This design was run with a modified .lib file in place of the original IHP SG13G2 PDK's. Gate delays, capacitances and power were changed (see the excerpt below), so these are not the results of the original IHP SG13G2. The PDK's .lef, .gds and wire RC files are unchanged.

### src/rtl/uart_rx.sv
// uart_rx: oversampling UART receiver, the counterpart of the team's UART transmitter.
//
// Frame: start (0), `width` data bits LSB-first, optional parity, stop (1).
// Each bit lasts PRESCALE clocks. Three samples are taken around mid-bit (edges M-1, M, M+1,
// M = PRESCALE/2) and the bit value is their majority, decided at edge M+1.
//
// Parameters:
//   width     - data bits per frame
//   PRESCALE  - clocks per serial bit (even, >= 4)
//
// Ports:
//   CLK          - clock, rising edge
//   Reset        - synchronous active-high reset
//   Rx_in        - serial line, idles high, already synchronised
//   Parity_EN    - frame carries a parity bit (latched at start detection)
//   Parity_type  - 0 even / 1 odd parity (latched at start detection)
//   Data         - last correctly received byte
//   Data_valid   - one-cycle pulse when Data is updated
//   Parity_error - one-cycle pulse on received parity mismatch
//   Stop_error   - one-cycle pulse when the stop bit is sampled 0
module uart_rx #(
  parameter int unsigned width    = 8,
  parameter int unsigned PRESCALE = 8
) (
  input  logic             CLK,
  input  logic             Reset,
  input  logic             Rx_in,
  input  logic             Parity_EN,
  input  logic             Parity_type,
  output logic [width-1:0] Data,
  output logic             Data_valid,
  output logic             Parity_error,
  output logic             Stop_error
);

  // Counter widths and the fixed edge positions within a bit.
  localparam int unsigned EdgeW = (PRESCALE > 1) ? $clog2(PRESCALE) : 1;
  localparam int unsigned BitW  = (width > 1) ? $clog2(width) : 1;

  localparam logic [EdgeW-1:0] EdgeLo   = EdgeW'(PRESCALE / 2 - 1);
  localparam logic [EdgeW-1:0] EdgeMid  = EdgeW'(PRESCALE / 2);
  localparam logic [EdgeW-1:0] EdgeHi   = EdgeW'(PRESCALE / 2 + 1);
  localparam logic [EdgeW-1:0] EdgeLast = EdgeW'(PRESCALE - 1);
  localparam logic [EdgeW-1:0] EdgeOne  = EdgeW'(1);
  localparam logic [BitW-1:0]  BitLast  = BitW'(width - 1);

  typedef enum logic [2:0] {
    StIdle,
    StStart,
    StData,
    StParity,
    StStop
  } state_e;

  // Frame control state.
  state_e            state_q, state_d;
  logic [EdgeW-1:0]  edge_q, edge_d;
  logic [BitW-1:0]   bit_q, bit_d;

  // Early samples of the current bit: [0] at edge M-1, [1] at edge M.
  logic [1:0]        samp_q, samp_d;

  // Received data, assembled LSB-first.
  logic [width-1:0]  shift_q, shift_d;

  // Frame format captured at start detection, plus the parity mismatch flag.
  logic              par_en_q, par_en_d;
  logic              par_type_q, par_type_d;
  logic              mism_q, mism_d;

  // Registered outputs.
  logic [width-1:0]  data_q, data_d;
  logic              valid_q, valid_d;
  logic              perr_q, perr_d;
  logic              serr_q, serr_d;

  // Decision helpers.
  logic              maj;
  logic              edge_wrap;
  logic              decide;
  logic              par_exp;
  logic [width:0]    shift_ext;

  // The third sample is the live line value at edge M+1, so the vote is complete
  // in the same cycle the decision is taken.
  assign maj       = (samp_q[0] & samp_q[1]) | (samp_q[0] & Rx_in) | (samp_q[1] & Rx_in);
  assign edge_wrap = (edge_q == EdgeLast);
  assign decide    = (edge_q == EdgeHi);

  // Expected parity bit of the assembled data.
  assign par_exp   = (^shift_q) ^ par_type_q;

  // New bit enters at the MSB and moves down, so the first bit ends in bit 0.
  assign shift_ext = {maj, shift_q};

  always_comb begin
    state_d    = state_q;
    edge_d     = edge_q;
    bit_d      = bit_q;
    samp_d     = samp_q;
    shift_d    = shift_q;
    par_en_d   = par_en_q;
    par_type_d = par_type_q;
    mism_d     = mism_q;
    data_d     = data_q;
    valid_d    = 1'b0;
    perr_d     = 1'b0;
    serr_d     = 1'b0;

    // Bit timing and the two early samples run in every in-frame state.
    if (state_q != StIdle) begin
      edge_d = edge_wrap ? '0 : edge_q + 1'b1;
      if (edge_q == EdgeLo) begin
        samp_d[0] = Rx_in;
      end
      if (edge_q == EdgeMid) begin
        samp_d[1] = Rx_in;
      end
    end

    unique case (state_q)
      StIdle: begin
        // The detect cycle is edge 0 of the start bit.
        if (!Rx_in) begin
          state_d    = StStart;
          edge_d     = EdgeOne;
          bit_d      = '0;
          par_en_d   = Parity_EN;
          par_type_d = Parity_type;
          mism_d     = 1'b0;
        end
      end

      StStart: begin
        // For PRESCALE = 4 the decision edge is also the last edge; glitch wins.
        if (decide && maj) begin
          state_d = StIdle;
          edge_d  = '0;
        end else if (edge_wrap) begin
          state_d = StData;
          bit_d   = '0;
        end
      end

      StData: begin
        if (decide) begin
          shift_d = shift_ext[width:1];
        end
        if (edge_wrap) begin
          if (bit_q == BitLast) begin
            state_d = par_en_q ? StParity : StStop;
            bit_d   = '0;
          end else begin
            bit_d = bit_q + 1'b1;
          end
        end
      end

      StParity: begin
        if (decide) begin
          mism_d = (maj != par_exp);
        end
        if (edge_wrap) begin
          state_d = StStop;
        end
      end

      StStop: begin
        // Decide mid-stop-bit and return to idle at once so a following start
        // edge at the nominal frame boundary is not missed.
        if (decide) begin
          state_d = StIdle;
          edge_d  = '0;
          serr_d  = ~maj;
          perr_d  = mism_q;
          if (maj && !mism_q) begin
            data_d  = shift_q;
            valid_d = 1'b1;
          end
        end
      end

      default: begin
        state_d = StIdle;
        edge_d  = '0;
        bit_d   = '0;
      end
    endcase
  end

  always_ff @(posedge CLK) begin
    if (Reset) begin
      state_q    <= StIdle;
      edge_q     <= '0;
      bit_q      <= '0;
      samp_q     <= '0;
      shift_q    <= '0;
      par_en_q   <= 1'b0;
      par_type_q <= 1'b0;
      mism_q     <= 1'b0;
      data_q     <= '0;
      valid_q    <= 1'b0;
      perr_q     <= 1'b0;
      serr_q     <= 1'b0;
    end else begin
      state_q    <= state_d;
      edge_q     <= edge_d;
      bit_q      <= bit_d;
      samp_q     <= samp_d;
      shift_q    <= shift_d;
      par_en_q   <= par_en_d;
      par_type_q <= par_type_d;
      mism_q     <= mism_d;
      data_q     <= data_d;
      valid_q    <= valid_d;
      perr_q     <= perr_d;
      serr_q     <= serr_d;
    end
  end

  assign Data         = data_q;
  assign Data_valid   = valid_q;
  assign Parity_error = perr_q;
  assign Stop_error   = serr_q;

endmodule

### config.mk
export PLATFORM = ihp-sg13g2
export DESIGN_NAME = uart_rx
export DESIGN_NICKNAME = d
export VERILOG_FILES = /design/src/rtl/uart_rx.sv
export SDC_FILE = /design/constraint.sdc
export NUM_CORES = 1
export LEC_CHECK = 0
export ABC_AREA = 1
export BUFFER_PORTS_ARGS = -buffer_cell sg13g2_buf_2
export CAP_MARGIN = 20
export CELL_PAD_IN_SITES_DETAIL_PLACEMENT = 0
export CELL_PAD_IN_SITES_GLOBAL_PLACEMENT = 2
export CORE_UTILIZATION = 41
export CTS_CLUSTER_DIAMETER = 40
export CTS_CLUSTER_SIZE = 4
export DETAILED_ROUTE_END_ITERATION = 10
export GPL_TIMING_DRIVEN = 0
export HOLD_SLACK_MARGIN = 0.12
export LIB_FILES = /design/modified/sg13g2_stdcell_typ_1p20V_25C.lib
export PLACE_DENSITY = 0.84
export SETUP_SLACK_MARGIN = 0.02
export SYNTH_ARGS = -nofsm -noshare
export SYNTH_HDL_FRONTEND = slang
export SYNTH_SLANG_ARGS = --single-unit
### constraint.sdc
create_clock -name CLK -period 4.8 [get_ports CLK]
set_clock_uncertainty 0.15 [all_clocks]
set_input_delay 0 -clock CLK [delete_from_list [all_inputs] [get_ports CLK]]
set_output_delay 0 -clock CLK [all_outputs]
set_load 0.01 [all_outputs]
### ihp-sg13g2_excerpts/config.mk
# Excerpt of ihp-sg13g2/config.mk
# The design's config.mk overrides what is set with ?=.
export DONT_USE_CELLS += \
sg13g2_lgcp_1 \
sg13g2_sighold \
sg13g2_slgcp_1 \
sg13g2_dfrbp_2
export IO_PLACER_V ?= Metal2
export IO_PLACER_H ?= Metal3
export CORE_MARGIN ?= 17.5
export PLACE_DENSITY ?= 0.65
export MIN_ROUTING_LAYER    ?= Metal2
export MAX_ROUTING_LAYER    ?= Metal5
### ihp-sg13g2_excerpts/tech.lef
# Excerpt of ihp-sg13g2/lef/sg13g2_tech.lef
LAYER Metal2
  TYPE ROUTING ;
  DIRECTION VERTICAL ;
  PITCH 0.48 ;
  WIDTH 0.20 ;
END Metal2
LAYER Metal3
  TYPE ROUTING ;
  DIRECTION HORIZONTAL ;
  PITCH 0.42 ;
  WIDTH 0.20 ;
END Metal3
LAYER Metal4
  TYPE ROUTING ;
  DIRECTION VERTICAL ;
  PITCH 0.48 ;
  WIDTH 0.20 ;
END Metal4
LAYER Metal5
  TYPE ROUTING ;
  DIRECTION HORIZONTAL ;
  PITCH 0.42 ;
  WIDTH 0.20 ;
END Metal5
# Excerpt of ihp-sg13g2/lef/sg13g2_stdcell.lef
SITE CoreSite
  CLASS CORE ;
  SIZE 0.48 BY 3.78 ;
END CoreSite
### ihp-sg13g2_excerpts/setRC.tcl
# Excerpt of ihp-sg13g2/setRC.tcl
# Resistance in kohm and capacitance in pF, per um of wire. Final timing uses extracted values instead.
set_layer_rc -layer Metal2 -resistance 2.53519E-03 -capacitance 1.69121E-04
set_layer_rc -layer Metal3 -resistance 1.54329E-03 -capacitance 1.82832E-04
set_layer_rc -layer Metal4 -resistance 6.31424E-04 -capacitance 1.66454E-04
set_layer_rc -layer Metal5 -resistance 6.84051E-04 -capacitance 8.57431E-05
set_wire_rc -signal -resistance 2.07259E-03 -capacitance 1.73072E-04
set_wire_rc -clock -resistance 2.48603E-03 -capacitance 1.44812E-04
### ihp-sg13g2_excerpts/modified/cells.lib
/* modified .lib (not the original values) */
/* Excerpt of the modified library that the flow read. It holds, for a selection of cell families,
   the type with the most total area after synthesis (run 1). It also covers part of the worst setup
   path after layout (run 1). Some of that path's arcs have their delay table, with only the index
   points near the path's slews and loads. Of an arc's conditions, only those that set its delay on
   the path are kept. The other tables are samples, cut to their first index points. Everything else
   is left out. */
/* /design/modified/sg13g2_stdcell_typ_1p20V_25C.lib (modified) */
library (sg13g2_stdcell_typ_1p20V_25C) {
  delay_model : table_lookup;
  capacitive_load_unit (1,pf);
  leakage_power_unit : "1pW";
  time_unit : "1ns";
  voltage_unit : "1V";
  nom_voltage : 1.2;
  power_lut_template (POWER_7x7ds1) {
    variable_1 : input_transition_time;
    variable_2 : total_output_net_capacitance;
  }
  lu_table_template (TIMING_DELAY_7x7ds1) {
    variable_1 : input_net_transition;
    variable_2 : total_output_net_capacitance;
  }
  power_lut_template (passive_POWER_7x1ds1) {
    variable_1 : input_transition_time;
  }
  cell (sg13g2_a21oi_1) {
    area : 9.072;
    cell_leakage_power : 105.319;
    pin (Y) {
      direction : "output";
      function : "!((A1*A2)+B1)";
      max_capacitance : 0.3;
      timing () {
        related_pin : "B1";
        timing_sense : negative_unate;
        timing_type : combinational;
        when : "(A1 * !A2)";
        cell_fall (TIMING_DELAY_7x7ds1) {
          index_1 ("0.0186, 0.0966, 0.174");
          index_2 ("0.001, 0.0234");
          values ( \
            "0.0325012, 0.108556", \
            "0.0643108, 0.175964", \
            "0.0812379, 0.226328" \
          );
        }
      }
      internal_power () {
        related_pin : "B1";
        rise_power (POWER_7x7ds1) {
          index_1 ("0.0186, 0.0966");
          index_2 ("0.001, 0.0234");
          values ( \
            "0.00229297, 0.00275047", \
            "0.00223219, 0.00249601" \
          );
        }
      }
    }
    pin (A1) {
      direction : "input";
      capacitance : 0.00421949;
    }
    pin (A2) {
      direction : "input";
      capacitance : 0.00426929;
    }
    pin (B1) {
      direction : "input";
      capacitance : 0.00402961;
    }
  }
  cell (sg13g2_buf_1) {
    area : 7.2576;
    cell_leakage_power : 136.793;
    pin (X) {
      direction : "output";
      function : "A";
      max_capacitance : 0.3;
    }
    pin (A) {
      direction : "input";
      capacitance : 0.00285187;
    }
  }
  cell (sg13g2_dfrbpq_1) {
    area : 48.9888;
    cell_leakage_power : 556.462;
    pin (Q) {
      direction : "output";
      function : "IQ";
      max_capacitance : 0.3;
      timing () {
        related_pin : "CLK";
        timing_sense : non_unate;
        timing_type : rising_edge;
        cell_fall (TIMING_DELAY_7x7ds1) {
          index_1 ("0.0186, 0.0966");
          index_2 ("0.039, 0.0648, 0.108");
          values ( \
            "0.38022, 0.46934, 0.618467", \
            "0.439301, 0.528374, 0.677265" \
          );
        }
      }
    }
    pin (CLK) {
      direction : "input";
      capacitance : 0.00307434;
      internal_power () {
        rise_power (passive_POWER_7x1ds1) {
          index_1 ("0.0186, 0.0966, 0.174");
          values ( \
            "0.0166807, 0.0160974, 0.0161372" \
          );
        }
      }
    }
    pin (D) {
      direction : "input";
      capacitance : 0.00157578;
    }
    pin (RESET_B) {
      direction : "input";
      capacitance : 0.00564619;
    }
    ff (IQ,IQN) {
      clear : "RESET_B'";
      clocked_on : "CLK";
      next_state : "D";
    }
  }
  cell (sg13g2_dlygate4sd3_1) {
    area : 16.3296;
    pin (X) {
      direction : "output";
      function : "A";
      max_capacitance : 0.3;
      timing () {
        related_pin : "A";
        timing_sense : positive_unate;
        timing_type : combinational;
        cell_fall (TIMING_DELAY_7x7ds1) {
          index_1 ("0.0186, 0.0966");
          index_2 ("0.001, 0.0234");
          values ( \
            "0.402002, 0.489498", \
            "0.450324, 0.537794" \
          );
        }
      }
    }
    pin (A) {
      direction : "input";
      capacitance : 0.00189221;
    }
  }
  cell (sg13g2_inv_1) {
    area : 5.4432;
    cell_leakage_power : 73.0837;
    pin (Y) {
      direction : "output";
      function : "!(A)";
      max_capacitance : 0.3;
      timing () {
        related_pin : "A";
        timing_sense : negative_unate;
        timing_type : combinational;
        cell_fall (TIMING_DELAY_7x7ds1) {
          index_1 ("0.174, 0.3294, 0.6408");
          index_2 ("0.001, 0.0234");
          values ( \
            "0.0529271, 0.15949", \
            "0.0671665, 0.212982", \
            "0.0866946, 0.291997" \
          );
        }
      }
    }
    pin (A) {
      direction : "input";
      capacitance : 0.00295347;
    }
  }
  cell (sg13g2_nand2_1) {
    area : 7.2576;
    cell_leakage_power : 152.742;
    pin (Y) {
      direction : "output";
      function : "!(A*B)";
      max_capacitance : 0.3;
      timing () {
        related_pin : "A";
        timing_sense : negative_unate;
        timing_type : combinational;
        cell_fall (TIMING_DELAY_7x7ds1) {
          index_1 ("0.0186, 0.0966, 0.174");
          index_2 ("0.001, 0.0234, 0.039");
          values ( \
            "0.0355762, 0.146488, 0.221702", \
            "0.0624588, 0.195407, 0.271609", \
            "0.0776118, 0.237414, 0.318824" \
          );
        }
      }
    }
    pin (A) {
      direction : "input";
      capacitance : 0.00406916;
    }
    pin (B) {
      direction : "input";
      capacitance : 0.00419915;
    }
  }
  cell (sg13g2_nor2_1) {
    area : 7.2576;
    cell_leakage_power : 79.6066;
    pin (Y) {
      direction : "output";
      function : "!(A+B)";
      max_capacitance : 0.3;
      timing () {
        related_pin : "B";
        timing_sense : negative_unate;
        timing_type : combinational;
        cell_rise (TIMING_DELAY_7x7ds1) {
          index_1 ("0.0186, 0.0966, 0.174, 0.3294");
          index_2 ("0.0234, 0.039, 0.0648");
          values ( \
            "0.182994, 0.281195, 0.442739", \
            "0.221475, 0.319785, 0.481952", \
            "0.257729, 0.357443, 0.519532", \
            "0.321404, 0.431426, 0.598672" \
          );
        }
      }
      internal_power () {
        related_pin : "B";
        rise_power (POWER_7x7ds1) {
          index_1 ("0.0186, 0.0966, 0.174");
          index_2 ("0.001, 0.0234");
          values ( \
            "0.0019538, 0.00231924", \
            "0.00188083, 0.00209769", \
            "0.00201561, 0.00207834" \
          );
        }
      }
    }
    pin (A) {
      direction : "input";
      capacitance : 0.00459143;
    }
    pin (B) {
      direction : "input";
      capacitance : 0.00440778;
    }
  }
  cell (sg13g2_o21ai_1) {
    area : 9.072;
    cell_leakage_power : 225.419;
    pin (Y) {
      direction : "output";
      function : "!((A1+A2)*B1)";
      max_capacitance : 0.3;
      timing () {
        related_pin : "A2";
        timing_sense : negative_unate;
        timing_type : combinational;
        cell_rise (TIMING_DELAY_7x7ds1) {
          index_1 ("0.0966, 0.174");
          index_2 ("0.001, 0.0234, 0.039");
          values ( \
            "0.121298, 0.347749, 0.496408", \
            "0.149788, 0.395777, 0.545041" \
          );
        }
      }
    }
    pin (A1) {
      direction : "input";
      capacitance : 0.00458531;
    }
    pin (A2) {
      direction : "input";
      capacitance : 0.00454322;
    }
    pin (B1) {
      direction : "input";
      capacitance : 0.0043651;
    }
  }
  cell (sg13g2_tiehi) {
    area : 7.2576;
    cell_leakage_power : 60.9694;
    pin (L_HI) {
      direction : "output";
      function : "1";
    }
  }
  cell (sg13g2_xnor2_1) {
    area : 14.5152;
    cell_leakage_power : 202.558;
    pin (Y) {
      direction : "output";
      function : "!(A^B)";
      max_capacitance : 0.3;
      timing () {
        related_pin : "A";
        timing_sense : non_unate;
        timing_type : combinational;
        cell_rise (TIMING_DELAY_7x7ds1) {
          index_1 ("0.0186, 0.0966");
          index_2 ("0.001, 0.0234, 0.039");
          values ( \
            "0.0603797, 0.206921, 0.306745", \
            "0.090951, 0.242627, 0.342856" \
          );
        }
      }
    }
    pin (A) {
      direction : "input";
      capacitance : 0.00668993;
    }
    pin (B) {
      direction : "input";
      capacitance : 0.00605509;
    }
  }
}
The following results are with the modified .lib, not the original.
; Use of the excerpt's cells after synthesis (run 1)
[synth_cells_by_type]
columns = cell, count, total_area_um2
row1 = dfrbpq_1, 33, 1616.6
row2 = nor2_1, 33, 239.5
row3 = a21oi_1, 16, 145.2
row4 = inv_1, 24, 130.6
row5 = o21ai_1, 14, 127.0
row6 = nand2_1, 17, 123.4
row7 = xnor2_1, 8, 116.1
row8 = buf_1, 3, 21.8
row9 = tiehi, 1, 7.3
row10 = other types (12), 55, 547.9
row11 = all cells, 204, 3075.4

; Slew, load and delay along the final worst setup path (run 1)
; Loads are pin plus wire capacitance. Wire resistance can move a delay away from a plain table lookup.
[layout_launch]
path_kind = reg-to-reg
launch_clock_arrival_ns = 0.2646
[layout_arcs]
columns = cell, pins, edges, input_wire_delay_ns, in_slew_ns, fanout, load_cap_pF, arc_delay_ns, out_arrival_ns
row1 = dfrbpq_1, CLK -> Q, rise -> fall, 0.0000, 0.0467, 6, 0.0417, 0.4103, 0.6749
row2 = nor2_2, B -> Y, fall -> rise, 0.0008, 0.2069, 3, 0.0195, 0.1663, 0.8420
row3 = nand2_1, A -> Y, rise -> fall, 0.0002, 0.1405, 3, 0.0170, 0.1764, 1.0185
row4 = nor2_1, B -> Y, fall -> rise, 0.0003, 0.1486, 4, 0.0246, 0.2537, 1.2725
row5 = inv_1, A -> Y, rise -> fall, 0.0002, 0.2422, 3, 0.0180, 0.1529, 1.4256
row6 = o21ai_1, A2 -> Y, fall -> rise, 0.0003, 0.1197, 1, 0.0050, 0.1713, 1.5972
row7 = a21oi_1, B1 -> Y, rise -> fall, 0.0000, 0.1339, 1, 0.0025, 0.0810, 1.6783
row8 = dlygate4sd3_1, A -> X, fall -> fall, 0.0000, 0.0686, 1, 0.0029, 0.4404, 2.1187
[layout_capture]
t_arrival_ns = 2.1188
required_ns = 4.7400
slack_ns = 2.6212

The following results are with the modified .lib, not the original.
==> results of run 1 <==
-- metal layers --
metal	GRT usage, %	up-vias	part of all wire [%]
Metal5	0	-	0
Metal4	0	0	1.9
Metal3	9.42	13	48
Metal2	12.9	613	50
Metal1	-	790	-
-- registers in the layout, summed over array words and instances, names as in the netlist --
signal	cells
bit_q	3
Parity_error	1
par_en_q	1
par_type_q	1
edge_q	3
samp_q	2
shift_q	8
Stop_error	1
state_q	3
Data_valid	1
mism_q	1
Data	8
-- metrics by stage --
stage                     hold slack (ns)  utilization, %  instances
final                               0.181            52.8        278
after global routing                0.157            52.8        278
after CTS                           0.165            52.8        278
after detailed placement           0.0439            48.7        256
after global placement             0.0904            48.1        250
after floorplan                   0.00687               -        236
-- final cells by class --
type	count	area (sq um)	share of cell area (%)
Sequential cell	33	1620	42.9
Multi-Input combinational cell	138	1260	33.3
Timing Repair Buffer	26	269	7.12
Tie cell	33	240	6.35
Clock buffer	16	194	5.15
Inverter	29	174	4.62
Buffer	3	21.8	0.577
-- where the power goes --
part / internal [uW] / total, uW / switching (uW)
Clock: 86.5 / 163 / 76.0
Combinational: 47.4 / 146 / 98.9
Sequential: 604 / 622 / 18.5
-- cells in the mapped netlist (all sizes together), types with 3 or more instances --
| library cell | n | area share (%) |
|---|---|---|
| nor2 | 39 | 9.9 |
| nor3 | 20 | 6.1 |
| dfrbpq | 33 | 53 |
| nand2 | 23 | 6.1 |
| o21ai | 14 | 4.1 |
| inv | 29 | 5.7 |
| nor2b | 6 | 1.8 |
| xnor2 | 8 | 3.8 |
| buf | 3 | 0.71 |
| nand3 | 5 | 1.5 |
| a21oi | 16 | 4.7 |
-- critical path: cells and delay by family (launching register included) --
kind,cells,cell delay [ns]
AO/OA/AOI/OAI,2,0.25
AND/OR/NAND/NOR,3,0.60
buffers and inverters,2,0.59
flip-flops,1,0.41
-- kinds of logic after synthesis --
kind of cell	after synthesis	share of synthesized area, %
xor+xnor	10	4.72
flops	33	52.6
compound gates	30	8.85
simple gates	98	27.3
buf+inv	32	6.37
other cells	1	0.236
-- worst max-delay path by stage --
stage | endpoint | slack, ns | depth (start not counted) | from
global placement | Data[4] | 2.89 | 8 | state_q[0]
floorplan | Data[5] | 3.14 | 7 | edge_q[2]
detailed placement | Data[6] | 2.72 | 9 | edge_q[2]
finish | par_en_q | 2.62 | 7 | state_q[0]
CTS | par_en_q | 2.61 | 7 | state_q[0]
global route | par_en_q | 2.38 | 7 | state_q[0]
==> flow_summary.yaml, run 1 <==
cts:
  cts_post_setup_buffers_inserted: 0
  post_cts_hold_buffer_count: 6
  clk_pin_slew_ns: 0.05
  insertion_delay_ns: 0.27
  tritoncts_clock_tree: "built"
  ctsHtreeMaxLevel: 3
  cts_made_buffers: 9
  cts-root-buf: "buf_4"
  clk_path_buf_depth: 2
  numClockSinks: 33
  cts-resized-gates: 0
routing:
  detail_route.wirelength.metal2_mm: 2.57
  wirelength_mm: 5.11
  post_drt_wl_per_cell_um: 18.4
  vias_per_cell: 5.09
  metal3_wirelength_mm: 2.44
  route.detailed.drc: 0
  wl_metal4_um: 98
  num_vias: 1416
  drt_iter0_drc: 78
  drtAntennaViolNets: 0
  detail_route.first_pass.iterations: 4
floorplanning:
  tap-cell-count: 0
  fp.coreArea_sq_mm: 0.00715
  die_h_um: 122
  rows: 22
  ios: 16
  dieArea_sq_mm: 0.0148
  die_w_um: 122
  floorplan.initialDensity_pct: 43.0
worst_setup_path:
  worstReg2RegStart: "state_q[0]"
  r2r_depth: 7
  critical_path.cell_chain: "nor2_2 -> nand2_1 -> nor2_1 -> inv_1 -> o21ai_1 -> a21oi_1 -> dlygate4sd3_1"
  timing.critical_path.arrival_ns: 2.12
  crit_path_max_fanout: 6
  reg2reg_setup_slack_ns: 2.62
  worst_path_largest_cell_delay_ns: 0.44
  criticalPathCategory: "flip-flop to flip-flop"
  timing.critical_path.from_type: "flip-flop"
  critPathRequiredTime_ns: 4.74
  critical_path.reg2reg.endpoint: "par_en_q"
  timing.critical_path.slowest_stage_cell: "dlygate4sd3_1"
  worstSetupEndpointType: "flip-flop"
timing:
  worst_slack_ns: 2.62
  rsz0062_at_grt: "false"
  relSlewSlack_pct: 86.4
  finalHoldViolCount: 0
  period_share_pct: 45.4
  finalSetupTns_ns: 0
  finalSetupViolCount: 0
  drv_fanout: 0
  post-route-min-period_ns: 2.18
  timing.fmax_ghz: 0.459
  maxSlewViolCount: 0
  max_slew.worst_pin.slew_ns: 0.342
grt:
  grt_antenna_before_repair: 0
  pin_count_of_the_biggest_net_entering_global_routing: 9
  grt_pass1_wl_mm: 8.63
  grt.total_usage_pct: 5.48
  overflow: 0
  first_global_vias: 1508
placed_design:
  placement.io_buffers: 14
  gp_routability_congestion: 0.453
  post_place_setup_slack_ns: 2.72
  placement.cell_area_sq_mm: 0.00348
  post-dp-hpwl_mm: 3.93
final_layout:
  final_standard_cell_area_without_fillers_sq_mm: 0.00377
  flow.area_growth_from_synthesis_pct: 22.6
  total_inserted_antenna_cells: 0
  layout-drive-gt1-share_pct: 17.3
  final_nets: 278
  fillCellCount: 428
  final_cell_mix: "33 x dfrbpq_1, 33 x tiehi, 33 x nor2_1"
power_and_ir_drop:
  power_density_mw_per_mm2: 247
  p_leak_uw: 0.239
  post-layout-total-power_uw: 931
  max-vdd-ir-drop_mv: 2.09
synth:
  yosys_register_bits: 33
  yosysWarningCount: 1
  synth_flop_cell: "dfrbpq_1"
  ys_seq_area_share_pct: 52.6
  synth_cell_types: 21
  netlist_instances: 204
  syn-mean-instance-area_sq_um: 15.1
  synthesis.area_sq_mm: 0.00308
run_status:
  run_status: "finished clean"
flow_run:
  timing.max_cap.violations: 0
min_path:
  min_delay_path_depth: 3
  path_type_of_the_worst_min_delay_path: "primary input to flip-flop"
  worstHoldStart: "Reset"
  hold_end: "Data[0]"
Note: power is estimated with default switching activity, not from simulation.
==> run 2: changes to the inputs <==
Settings changed: ABC_AREA 1 to 0, CORE_ASPECT_RATIO set to 0.5, CORE_UTILIZATION 41 to 35, PLACE_DENSITY 0.84 to 0.75.
Clock period 4.8 ns to 1.8 ns, I/O delays scaled along.
The following results are with the modified .lib, not the original.
==> run 2 against run 1 <==
Net effect:
- the run now ends with setup timing unresolved
- sequential power grew to 2.6 times the previous value
- global-route usage shrank 0.30 points
- first-iteration DRC count grew 9.0%
- clock power grew to 2.7 times the previous value
- critical endpoint is now state_q[0]
- largest cell class unchanged
==> flow_summary.yaml, run 2 <==
timing:
  holdWs_ns: 0.202
  max_slew.worst_pin.slew_ns: 0.330
  maxSlewViolCount: 0
  finalSetupViolCount: 14
  post-route-min-period_ns: 1.93
  period_share_pct: 107
  timing.fmax_ghz: 0.518
  rsz0062_at_grt: "true"
  relSlewSlack_pct: 86.8
  finalHoldViolCount: 0
  drv_fanout: 0
  worst_slack_ns: -0.129
min_path:
  min_delay_path_depth: 4
  worstHoldStart: "Rx_in"
  path_type_of_the_worst_min_delay_path: "primary input to flip-flop"
  hold_end: "Stop_error"
worst_setup_path:
  r2r_depth: 9
  worstReg2RegStart: "edge_q[2]"
  crit_path_max_fanout: 6
  timing.critical_path.arrival_ns: 1.85
  worstSetupEndpointType: "flip-flop"
  criticalPathCategory: "flip-flop to flip-flop"
  critical_path.reg2reg.endpoint: "state_q[0]"
  critPathRequiredTime_ns: 1.72
  timing.critical_path.from_type: "flip-flop"
  reg2reg_setup_slack_ns: -0.13
routing:
  post_drt_wl_per_cell_um: 21.0
  wirelength_mm: 6.45
  vias_per_cell: 5.33
  num_vias: 1635
  drt_iter0_drc: 85
  route.detailed.drc: 0
  drtAntennaViolNets: 0
  detail_route.first_pass.iterations: 4
power_and_ir_drop:
  p_leak_uw: 0.309
  design_internal_power_uw: 2130
  power_density_mw_per_mm2: 622
  seqPwrFrac_pct: 59.0
  clock_power_share_pct: 16.0
  comb_power_share_pct: 25.0
  switching_share_pct: 22.6
  max-vdd-ir-drop_mv: 6.94
  power.switching_uw: 622
placed_design:
  placement.cell_area_sq_mm: 0.00363
  placement.io_buffers: 14
  post-dp-hpwl_mm: 4.16
  gp_routability_congestion: 0.443
grt:
  pin_count_of_the_biggest_net_entering_global_routing: 9
  overflow: 0
  grt_pass1_wl_mm: 9.96
  grt.total_usage_pct: 5.17
  grt_antenna_before_repair: 0
  first_global_vias: 1610
final_layout:
  flow.area_growth_from_synthesis_pct: 37.1
  layout-drive-gt1-share_pct: 30.6
  total_inserted_antenna_cells: 0
  final_cell_mix: "33 x tiehi, 33 x nand2_1, 31 x buf_2"
  final_standard_cell_area_without_fillers_sq_mm: 0.00442
  final_nets: 307
  fillCellCount: 532
cts:
  ctsHtreeMaxLevel: 3
  cts_made_buffers: 9
  numClockSinks: 33
  clk_path_buf_depth: 2
  insertion_delay_ns: 0.28
  clk_pin_slew_ns: 0.05
  tritoncts_clock_tree: "built"
  cts-root-buf: "buf_4"
synth:
  synth_flop_cell: "dfrbpq_1"
  synthesis.area_sq_mm: 0.00322
  post_synth_main_area_contributors: "dfrbpq_1 50%, nand2_1 9.2%, a21oi_1 7.3%"
  ys_seq_area_share_pct: 50.1
  synth_largest_area_cell: "dfrbpq_1"
  synth.most_common_cell: "nand2_1"
  post_synth_top_cells: "41 x nand2_1, 33 x dfrbpq_1, 26 x a21oi_1, 11 x o21ai_1, 10 x nor2_1"
  netlist_instances: 202
  syn-mean-instance-area_sq_um: 16.0
  yosysWarningCount: 1
  yosys_register_bits: 33
  netlist.area_leader.share_pct: 50.1
  synth_cell_types: 30
floorplanning:
  tap-cell-count: 0
  die_w_um: 171
  floorplan.initialDensity_pct: 37.1
  die_h_um: 103
  ios: 16
  dieArea_sq_mm: 0.0176
  rows: 17
  fp.coreArea_sq_mm: 0.00870
run_status:
  run_status: "complete, but fails checks"
  failed_checks: "setup timing"
flow_run:
  timing.max_cap.violations: 0
-- run 2: cell count changes after synthesis, moves of 4 or more --
cell	change
inv_1	-16
and2_1	+5
nor2_1	-23
a21oi_1	+10
or2_1	+4
nor3_1	-11
nand2_2	-6
nand2b_1	+5
nor2_2	-6
nand2_1	+24
-- run 2: power by group through the flow --
| stage | Clock (uW) | Combinational [uW] | Sequential [uW] |
|---|---|---|---|
| 2_1_floorplan | 0 | 344 | 1650 |
| 3_3_place_gp | 0 | 419 | 1660 |
| 3_5_place_dp | 0 | 429 | 1650 |
| 4_1_cts | 461 | 583 | 1620 |
| 5_1_grt | 496 | 747 | 1630 |
| 6_report | 441 | 688 | 1620 |
-- run 2: layout make-up --
class / count / area, sq um / area share (%)
Tie cell: 33 / 240 / 5.42
Clock buffer: 16 / 194 / 4.39
Buffer: 6 / 72.6 / 1.64
Inverter: 8 / 43.5 / 0.985
Sequential cell: 33 / 1630 / 36.8
Timing Repair Buffer: 58 / 650 / 14.7
Multi-Input combinational cell: 153 / 1590 / 36.0
-- run 2: how the worst max path moves through the flow --
stage | from | end | slack, ns | depth (start not counted)
after floorplan | samp_q[0] | state_q[1] | -0.21 | 5
after global placement | samp_q[0] | state_q[1] | -0.46 | 5
after detailed placement | edge_q[0] | state_q[1] | -0.62 | 7
after CTS | edge_q[1] | state_q[1] | -0.11 | 8
after global routing | edge_q[2] | state_q[1] | -0.25 | 8
final | edge_q[2] | state_q[0] | -0.13 | 9
-- run 2: worst max-delay path, cell delays in order (launching register included) --
cell and delay (ns):
dfrbpq_2 0.32, buf_2 0.14, nand2_1 0.09, or4_1 0.27, a221oi_1 0.21, buf_2 0.17
buf_1 0.12, buf_8 0.10, nand2_1 0.06, a21oi_1 0.11
-- run 2: timing repair --
item,CTS,global route
gates resized for setup,24,29
hold buffers,4,0
endpoints found under the setup margin,30,28
setup buffers,25,10
pin swaps,13,26
hold endpoints to repair,17,0
-- run 2: metal layers --
layer | wire length, um | up-vias | global-route usage [%]
Metal1 | - | 893 | -
Metal2 | 3330 | 706 | 12.2
Metal3 | 2880 | 36 | 8.72
Metal4 | 232 | 0 | 0.155
Metal5 | 0 | - | 0
-- run 2: cell families after synthesis --
logic type             count (synthesis)  share of synthesized area [%]
AND/OR/NAND/NOR                      100                           27.3
AO/OA/AOI/OAI                         41                           12.2
XOR/XNOR                               7                           3.15
flip-flops                            33                           50.1
other                                  1                          0.225
multiplexers                           5                           2.93
buffers and inverters                 15                           4.11
-- run 2: through the flow --
stage               cells  setup slack [ns]  utilization (%)  setup TNS (ns)  power [uW]
detailed placement    253            -0.619             41.7           -6.92        2080
CTS                   298            -0.114             48.5          -0.196        2660
floorplan             234            -0.209                -          -0.446        1990
global route          307            -0.249             50.8           -3.67        2870
finish                307            -0.129             50.8           -1.18        2750
global placement      248            -0.460             41.3           -4.98        2070
==> run 3: changes to the inputs <==
--- a/config.mk
+++ b/config.mk
@@ -21,4 +21,5 @@
 export PLACE_DENSITY = 0.75
 export SETUP_SLACK_MARGIN = 0.02
+export SKIP_LAST_GASP = 1
 export SYNTH_ARGS = -nofsm -noshare
 export SYNTH_HDL_FRONTEND = slang
--- a/constraint.sdc
+++ b/constraint.sdc
@@ -3,3 +3,3 @@
 set_input_delay 0 -clock CLK [delete_from_list [all_inputs] [get_ports CLK]]
 set_output_delay 0 -clock CLK [all_outputs]
-set_load 0.01 [all_outputs]
+set_load 0.005 [all_outputs]
The following results are with the modified .lib, not the original.
==> run 3 against run 2 <==
Net effect:
- the flow still finishes with violations (setup timing)
- register-to-register slack barely moved
- flip-flop and latch count unchanged
- fmax unchanged
- critical path depth unchanged
- cell area shrank 0.16%
- via count is essentially flat
- global-route usage unchanged
- final cell count stayed put
- combinational power barely moved
- highest routed layer unchanged
==> flow_summary.yaml, run 3 (synthesis results as in run 2) <==
cts:
  insertion_delay_ns: 0.28
  numClockSinks: 33
  cts_made_buffers: 9
  clk_pin_slew_ns: 0.05
  clk_path_buf_depth: 2
  ctsHtreeMaxLevel: 3
  tritoncts_clock_tree: "built"
  cts-root-buf: "buf_4"
power_and_ir_drop:
  max-vdd-ir-drop_mv: 6.94
  post-layout-total-power_uw: 2750
  power_density_mw_per_mm2: 623
  p_leak_uw: 0.310
timing:
  maxSlewViolCount: 0
  timing.fmax_ghz: 0.518
  holdWs_ns: 0.202
  period_share_pct: 107
  finalSetupViolCount: 14
  finalHoldViolCount: 0
  worst_slack_ns: -0.129
  rsz0062_at_grt: "true"
  drv_fanout: 0
  relSlewSlack_pct: 86.8
  max_slew.worst_pin.slew_ns: 0.330
  post-route-min-period_ns: 1.93
worst_setup_path:
  timing.critical_path.from_type: "flip-flop"
  reg2reg_setup_slack_ns: -0.13
  critical_path.reg2reg.endpoint: "state_q[0]"
  setup.worst_path.start: "edge_q[2]"
  timing.critical_path.slowest_stage_cell: "dfrbpq_2"
  critPathRequiredTime_ns: 1.72
  criticalPathCategory: "flip-flop to flip-flop"
  worst_path_largest_cell_delay_ns: 0.32
  worstSetupEndpointType: "flip-flop"
  critical_path.cell_chain: "buf_2 -> nand2_1 -> or4_1 -> a221oi_1 -> buf_2 -> buf_1 -> buf_8 -> nand2_1 -> a21oi_1"
  worstReg2RegStart: "edge_q[2]"
  critPathCapture: "state_q[0]"
  crit_path_max_fanout: 6
  timing.critical_path.arrival_ns: 1.85
  r2r_depth: 9
routing:
  detail_route.first_pass.iterations: 4
  wirelength_mm: 6.45
  vias_per_cell: 5.32
  num_vias: 1634
  drt_iter0_drc: 90
  route.detailed.drc: 0
  drtAntennaViolNets: 0
  post_drt_wl_per_cell_um: 21.0
grt:
  first_global_vias: 1610
  grt_pass1_wl_mm: 9.96
  grt.total_usage_pct: 5.17
  grt_antenna_before_repair: 0
  pin_count_of_the_biggest_net_entering_global_routing: 9
  overflow: 0
floorplanning:
  rows: 17
  ios: 16
  tap-cell-count: 0
  floorplan.initialDensity_pct: 37.1
  dieArea_sq_mm: 0.0176
  die_h_um: 103
  fp.coreArea_sq_mm: 0.00870
  die_w_um: 171
final_layout:
  flow.area_growth_from_synthesis_pct: 36.9
  layout-drive-gt1-share_pct: 30.3
  finish.utilization_pct: 50.8
  total_inserted_antenna_cells: 0
  final_cell_mix: "33 x tiehi, 33 x nand2_1, 31 x buf_2"
  final_nets: 307
run_status:
  failed_checks: "setup timing"
  run_status: "complete, but fails checks"
flow_run:
  timing.max_cap.violations: 0
placed_design:
  post-dp-hpwl_mm: 4.16
  gp_routability_congestion: 0.443
  placement.io_buffers: 14
  post_place_setup_slack_ns: -0.619
min_path:
  path_type_of_the_worst_min_delay_path: "primary input to flip-flop"
==> run 3: cell type report <==
class	count	area [sq um]
buffer	6	72.6
multi-input combinational	153	1590
inverter	8	43.5
tie	33	240
fill	533	4280
sequential	33	1630
clock buffer	16	194
timing repair buffer	58	650
==> run 3: timing repair <==
action,CTS,global route
gates cloned,0,0
pin swaps,13,26
setup endpoints to repair,30,28
gates resized for setup,24,28
setup buffers,25,10
hold endpoints to repair,17,0
hold buffers,4,0
==> run 3: critical path: cells and delay by family (launching register included) <==
family | cells | cell delay (ns)
compound gates | 2 | 0.32
buf+inv | 4 | 0.53
flops | 1 | 0.32
simple gates | 3 | 0.42
==> run 3: how the worst min path moves through the flow <==
stage / start / endpoint / slack (ns) / cells after the start
after floorplan: Rx_in / edge_q[1] / 0.02 / 2
after global placement: Reset / Data[0] / 0.09 / 2
after detailed placement: Reset / Data[0] / 0.10 / 2
after CTS: Rx_in / Stop_error / 0.21 / 4
after global routing: Reset / Data[0] / 0.20 / 3
final: Rx_in / Stop_error / 0.20 / 4
==> run 3: power by group <==
part / internal [uW] / switching, uW / total [uW]
combinational: 304 / 384 / 688
clock: 231 / 210 / 441
sequential: 1600 / 27.6 / 1620
==> run 3: layer usage <==
metal | routed length [um] | global-route usage (%) | part of all wire [%] | vias to the layer above
Metal1 | - | - | - | 892
Metal2 | 3340 | 12.2 | 52 | 706
Metal3 | 2880 | 8.72 | 45 | 36
Metal4 | 232 | 0.155 | 3.6 | 0
Metal5 | 0 | 0 | 0 | -
==> run 3: stage by stage <==
stage / instances / instance area, sq um / setup TNS [ns]
after floorplan: 234 / 3470 / -0.446
after global placement: 248 / 3590 / -4.98
after detailed placement: 253 / 3630 / -6.92
after CTS: 298 / 4220 / -0.196
after global routing: 307 / 4410 / -3.70
final: 307 / 4410 / -1.17
